### src/rtl/qpsk_pkg.sv
// Types and constants shared by the QPSK mapper and demapper.
package qpsk_pkg;

  localparam int SYMS_PER_WORD = 64;
  localparam int WORD_W        = 128;

  localparam logic [1:0] PRE_SYM_EVEN = 2'b00;
  localparam logic [1:0] PRE_SYM_ODD  = 2'b11;

  typedef enum logic [1:0] {
    ST_IDLE = 2'd0,
    ST_PRE  = 2'd1,
    ST_SEND = 2'd2
  } state_e;

  // Preamble alternates 00,11,00,... starting with 00 on an even index.
  function automatic logic [1:0] pre_sym(input logic odd);
    return odd ? PRE_SYM_ODD : PRE_SYM_EVEN;
  endfunction

endpackage

### src/rtl/qpsk_sym2iq.sv
// Combinational QPSK constellation map: bit 1 -> I sign, bit 0 -> Q sign.
module qpsk_sym2iq #(
  parameter int AMP = 1023,
  parameter int IQW = 11
) (
  input  logic [1:0]            sym_i,
  output logic signed [IQW-1:0] ar_o,
  output logic signed [IQW-1:0] ai_o
);

  localparam logic signed [IQW-1:0] POS = IQW'(AMP);
  localparam logic signed [IQW-1:0] NEG = IQW'(-AMP);

  assign ar_o = sym_i[1] ? NEG : POS;
  assign ai_o = sym_i[0] ? NEG : POS;

endmodule

### src/rtl/iqmap_qpsk.sv
// QPSK transmit mapper: 128-bit words -> 64 I/Q samples, LSB pair first, with a
// one-word holding buffer for gapless streaming. Optional preamble: IQMAP_PREAMBLE_EN.
module iqmap_qpsk
  import qpsk_pkg::*;
#(
  parameter int AMP     = 1023,
  parameter int IQW     = 11,
  parameter int PRE_LEN = 8
) (
  input  logic                  ck,
  input  logic                  rst,
  input  logic                  ce,
  input  logic                  valid_i,
  input  logic [WORD_W-1:0]     data_i,
  output logic                  ready_o,
  output logic                  valid_o,
  output logic signed [IQW-1:0] ar_o,
  output logic signed [IQW-1:0] ai_o,
  output logic [1:0]            raw_o,
  output logic                  last_o
);

  state_e                state_q, state_d;
  logic [5:0]            sym_cnt_q, sym_cnt_d;
  logic [WORD_W-1:0]     sh_q, sh_d;
  logic [WORD_W-1:0]     hb_q, hb_d;
  logic                  hb_full_q, hb_full_d;
  logic                  valid_q, valid_d;
  logic                  last_q, last_d;
  logic [1:0]            raw_q, raw_d;
  logic signed [IQW-1:0] ar_q, ar_d;
  logic signed [IQW-1:0] ai_q, ai_d;

  logic                  accept;
  logic                  sym_last;
  logic [1:0]            sym_sel;
  logic signed [IQW-1:0] map_ar, map_ai;

`ifdef IQMAP_PREAMBLE_EN
  localparam int PCW = (PRE_LEN > 1) ? $clog2(PRE_LEN) : 1;
  logic [PCW-1:0] pre_cnt_q, pre_cnt_d;
  logic           pre_done;

  assign pre_done = (pre_cnt_q == PCW'(PRE_LEN - 1));
  assign sym_sel  = (state_q == ST_PRE) ? pre_sym(pre_cnt_q[0]) : sh_q[1:0];
`else
  assign sym_sel  = sh_q[1:0];
`endif

  assign accept   = ce & valid_i & ~hb_full_q;
  assign sym_last = (sym_cnt_q == 6'(SYMS_PER_WORD - 1));
  assign ready_o  = ~hb_full_q;

  qpsk_sym2iq #(.AMP(AMP), .IQW(IQW)) u_map (
    .sym_i (sym_sel),
    .ar_o  (map_ar),
    .ai_o  (map_ai)
  );

  always_comb begin
    state_d   = state_q;
    sym_cnt_d = sym_cnt_q;
    sh_d      = sh_q;
    hb_d      = hb_q;
    hb_full_d = hb_full_q;
    valid_d   = valid_q;
    last_d    = last_q;
    raw_d     = raw_q;
    ar_d      = ar_q;
    ai_d      = ai_q;
`ifdef IQMAP_PREAMBLE_EN
    pre_cnt_d = pre_cnt_q;
`endif
    if (ce) begin
      valid_d = 1'b0;
      last_d  = 1'b0;
      raw_d   = '0;
      ar_d    = '0;
      ai_d    = '0;
      unique case (state_q)
        ST_IDLE: begin
          if (accept) begin
            sh_d      = data_i;
            sym_cnt_d = '0;
`ifdef IQMAP_PREAMBLE_EN
            pre_cnt_d = '0;
            state_d   = ST_PRE;
`else
            state_d   = ST_SEND;
`endif
          end
        end
`ifdef IQMAP_PREAMBLE_EN
        ST_PRE: begin
          valid_d   = 1'b1;
          raw_d     = sym_sel;
          ar_d      = map_ar;
          ai_d      = map_ai;
          pre_cnt_d = pre_cnt_q + PCW'(1);
          if (pre_done) state_d = ST_SEND;
          // The first word already sits in sh; anything offered now waits in hb.
          if (accept) begin
            hb_d      = data_i;
            hb_full_d = 1'b1;
          end
        end
`endif
        ST_SEND: begin
          valid_d   = 1'b1;
          raw_d     = sym_sel;
          ar_d      = map_ar;
          ai_d      = map_ai;
          last_d    = sym_last;
          sh_d      = sh_q >> 2;
          sym_cnt_d = sym_cnt_q + 6'd1;
          if (sym_last) begin
            if (hb_full_q) begin
              sh_d      = hb_q;
              hb_full_d = 1'b0;
            end else if (accept) begin
              sh_d = data_i;
            end else begin
              state_d = ST_IDLE;
            end
          end else if (accept) begin
            hb_d      = data_i;
            hb_full_d = 1'b1;
          end
        end
        default: state_d = ST_IDLE;
      endcase
    end
  end

  always_ff @(posedge ck or negedge rst) begin
    if (!rst) begin
      state_q   <= ST_IDLE;
      sym_cnt_q <= '0;
      sh_q      <= '0;
      hb_q      <= '0;
      hb_full_q <= 1'b0;
      valid_q   <= 1'b0;
      last_q    <= 1'b0;
      raw_q     <= '0;
      ar_q      <= '0;
      ai_q      <= '0;
`ifdef IQMAP_PREAMBLE_EN
      pre_cnt_q <= '0;
`endif
    end else begin
      state_q   <= state_d;
      sym_cnt_q <= sym_cnt_d;
      sh_q      <= sh_d;
      hb_q      <= hb_d;
      hb_full_q <= hb_full_d;
      valid_q   <= valid_d;
      last_q    <= last_d;
      raw_q     <= raw_d;
      ar_q      <= ar_d;
      ai_q      <= ai_d;
`ifdef IQMAP_PREAMBLE_EN
      pre_cnt_q <= pre_cnt_d;
`endif
    end
  end

  assign valid_o = valid_q;
  assign last_o  = last_q;
  assign raw_o   = raw_q;
  assign ar_o    = ar_q;
  assign ai_o    = ai_q;

endmodule

### config.mk
export PLATFORM = ihp-sg13g2
export DESIGN_NAME = iqmap_qpsk
export DESIGN_NICKNAME = d
export VERILOG_FILES = /design/src/rtl/qpsk_pkg.sv /design/src/rtl/qpsk_sym2iq.sv /design/src/rtl/iqmap_qpsk.sv
export SDC_FILE = /design/constraint.sdc
export NUM_CORES = 1
export LEC_CHECK = 0
export ABC_AREA = 0
export ABC_CLOCK_PERIOD_IN_PS = 1250
export BUFFER_PORTS_ARGS = -buffer_cell sg13g2_buf_2
export CAP_MARGIN = 20
export CORE_MARGIN = 25
export CORE_UTILIZATION = 35
export DETAILED_ROUTE_END_ITERATION = 12
export PLACE_DENSITY_LB_ADDON = 0.08
export RECOVER_POWER = 50
export SLEW_MARGIN = 20
export SYNTH_ARGS = -nofsm -noshare
export SYNTH_HDL_FRONTEND = slang
export SYNTH_HIERARCHICAL = 1
export SYNTH_SLANG_ARGS = --single-unit
export TNS_END_PERCENT = 1
### constraint.sdc
create_clock -name ck -period 1.25 [get_ports ck]
set_input_delay 0.0625 -clock ck [delete_from_list [all_inputs] [get_ports ck]]
set_output_delay 0.0625 -clock ck [all_outputs]
set_load 0.05 [all_outputs]
==> out/results.ini <==
[run_status]
status = finished clean

[yosys]
ys_ff_latch = 290
yosysMostFrequentCell = dfrbpq_1
yosys-top-cells-count = dfrbpq_1, o21ai_1, mux2_1, a22oi_1, nor3_1
synth.area.mux_share_pct = 8.69
synth_area_um2 = 26900
synth-compound-area-share_pct = 17.1
synth.area.top_cells = dfrbpq_1, mux2_1, o21ai_1
yosysTopAreaCell = dfrbpq_1
synth_top_cell_area_share_pct = 52.7
synth-simple-area-share_pct = 13.8
syn_area_per_cell_um2 = 18.4
synth-xor-area-share_pct = 0
ys.flop_type = dfrbpq_1
synth_comb_area_leader = compound AO/OA/AOI/OAI gates
ys_seq_area_share_pct = 52.7
syn_inst = 1462
yosys_warnings = 4
synthDistinctLibCells = 29

[timing]
finalSetupViolations = 0
hold_viol_final = 0
drv_fanout = 0
fin_skew_ns = 0.0108
setup_tns_ns = 0
period_needed_ns = 1.24
rsz0062_at_grt = yes
holdWs_ns = 0.279
min_period_over_period_pct = 99.2
max_freq_ghz = 0.806
max-slew-margin-rel_pct = 89.3
fin_ws_ns = 0.0100
tightestPinTransition_ns = 0.268
slew_violations = 0

[cells_and_area]
drive_gt1_share_pct = 21.4
synthToLayoutAreaGrowth_pct = 30.9
final_cell_area_um2 = 35300
antenna_cells = 0
final_util_pct = 46.2
layout.nets = 2108
nFillCells = 4423

[clocking]
cts_buffers = 46
h-tree-depth = 3
clock_path_buffers = 3
cts_tree = built
clk_latency_ns = 0.33
clkTransAtPathRegs_ns = 0.03
cts.sinks = 290
root_buffer = buf_8

[place]
io_buffers = 158
gp_congestion = 0.508
placed_area_um2 = 30600
pre_cts_ws_ns = -0.0441
hpwl_um = 51900

[pwr]
peakVddDrop_uv = 22700
combPwrFrac_pct = 27.8
internal_power_mw = 29.0
seqPwrFrac_pct = 51.3
power.share.clock_pct = 21.0
p_sw_share_pct = 25.3
powerDensity_nw_per_um2 = 1100
p_sw_mw = 9.82
p_leak_nw = 2860

[global_route]
grt_pass1_wl_um = 102000
grt_start_max_net_pins = 9
grt_pass1_vias = 13836
overflow = 0
grt_usage_pct = 8.16
antenna_found_initial = 0

[critical_path]
arrival_ns = 1.44
critPathRequiredTime_ns = 1.45
crit_path_start_kind = input port
end_kind = flop
crit_type = input port to flop
r2r_start = sym_cnt_q[1]
crit_fanout = 8
startpoint = ce

[floorplan]
core_um2 = 76400
die_area_um2 = 107000
start_util_pct = 35.2
fp.dieH_um = 327
rows = 73
fp.dieW_um = 327
ios = 159
tap_cells = 0

[drt]
avgViaCountPerCell = 6.57
wl_per_cell_um = 34.5
wl_metal4_um = 1100
drt-initial-drc-count = 681
wl_metal3_um = 33200
dr.pass1.iters = 4
wl_metal2_um = 34100
drt_wl_total_um = 68300
via_count = 12988
antenna_left = 0
drc = 0

[flow_run]
cap_violations = 0

[worst_hold_path]
hp-class = flop to flop
min_from = sh_q[26]

[through the flow]
step,power (mW),instances
6_report,38.8,1978
5_1_grt,40.6,1978
4_1_cts,38.6,1971
3_5_place_dp,30.2,1789
3_3_place_gp,30.1,1788
2_1_floorplan,26.4,1463
[critical path, cell delays in order]
cell and delay [ns]:
dlygate4sd3_1 0.40, buf_4 0.15, and2_1 0.12, nand4_1 0.24, buf_8 0.16, buf_16 0.09, buf_16 0.08, mux2_1 0.13
[routing by layer]
metal,part of all wire [%],GRT usage (%)
Metal5,0,0
Metal3,49,14.4
Metal2,50,18.5
Metal4,1.6,0.0711
[cells in the final DEF, fill, tap and decap left out]
cell / instances
dlygate4sd3_1: 132
buf_16: 58
nand2b_1: 78
buf_1: 185
a221oi_1: 50
and2_1: 50
nor2_2: 1
or2_1: 1
a21oi_2: 1
a22oi_1: 128
or3_1: 2
nor3_1: 112
a21oi_1: 32
o21ai_1: 235
and4_1: 1
mux2_1: 129
nand4_1: 3
a21o_1: 3
inv_1: 30
buf_2: 209
dfrbpq_1: 288
nand3_1: 1
nand3b_1: 1
nand2_1: 58
inv_2: 4
nor3_2: 42
buf_4: 39
a21o_2: 1
tiehi: 2
nor2_1: 6
nand2b_2: 1
buf_8: 63
dfrbpq_2: 2
and3_1: 27
nand2_2: 2
or2_2: 1
[what timing repair did]
action / in CTS / in global routing
gates resized for setup: 5 / 95
setup buffers: 0 / 7
hold buffers: 132 / 0
pin swaps: 3 / 68
setup endpoints to repair: 32 / 247
endpoints found under the hold margin: 255 / 0
[power by group through the flow]
| stage | combinational, mW | clock, mW | sequential [mW] |
|---|---|---|---|
| global route | 11.8 | 8.57 | 20.2 |
| global placement | 10.1 | 0 | 20.0 |
| floorplan | 6.53 | 0 | 19.9 |
| detailed placement | 10.2 | 0 | 20.0 |
| finish | 10.8 | 8.14 | 19.9 |
| CTS | 10.5 | 8.21 | 19.9 |
[path summary, 6_finish.rpt]
path / to / slack (ns) / cells past startpoint
setup / recovery: hb_q[127] / 0.01 / 8
hold / removal: sh_q[26] / 0.28 / 2
setup reg to reg: hb_q[127] / 0.01 / 7
hold reg to reg: sh_q[26] / 0.28 / 2
max in group asynchronous: hb_q[31] / 0.06 / 6
min in group asynchronous: sh_q[12] / 0.45 / 2
[sequential cells by signal, summed over array words and instances, names as in the netlist]
name / flops
sym_cnt_q: 6
raw_o: 2
state_q: 1
sh_q: 128
ar_o: 11
last_o: 1
hb_full_q: 1
hb_q: 128
ai_o: 11
valid_o: 1
[logic make-up (layout without fill, tap and decap cells)]
kind of cell / Yosys count / after routing
mux: 129 / 129
buf+inv: 205 / 720
flops: 290 / 290
other cells: 1 / 2
simple gates: 387 / 387
compound gates: 450 / 450
[final cells by class]
class	instances	area, um2	share of cell area [%]
Tie cell	2	14.5	0.0411
Inverter	34	192	0.545
Timing Repair Buffer	636	8010	22.7
Clock buffer	50	2070	5.87
Sequential cell	290	14200	40.3
Multi-Input combinational cell	966	10800	30.6
(Power assumes the default switching activity.)
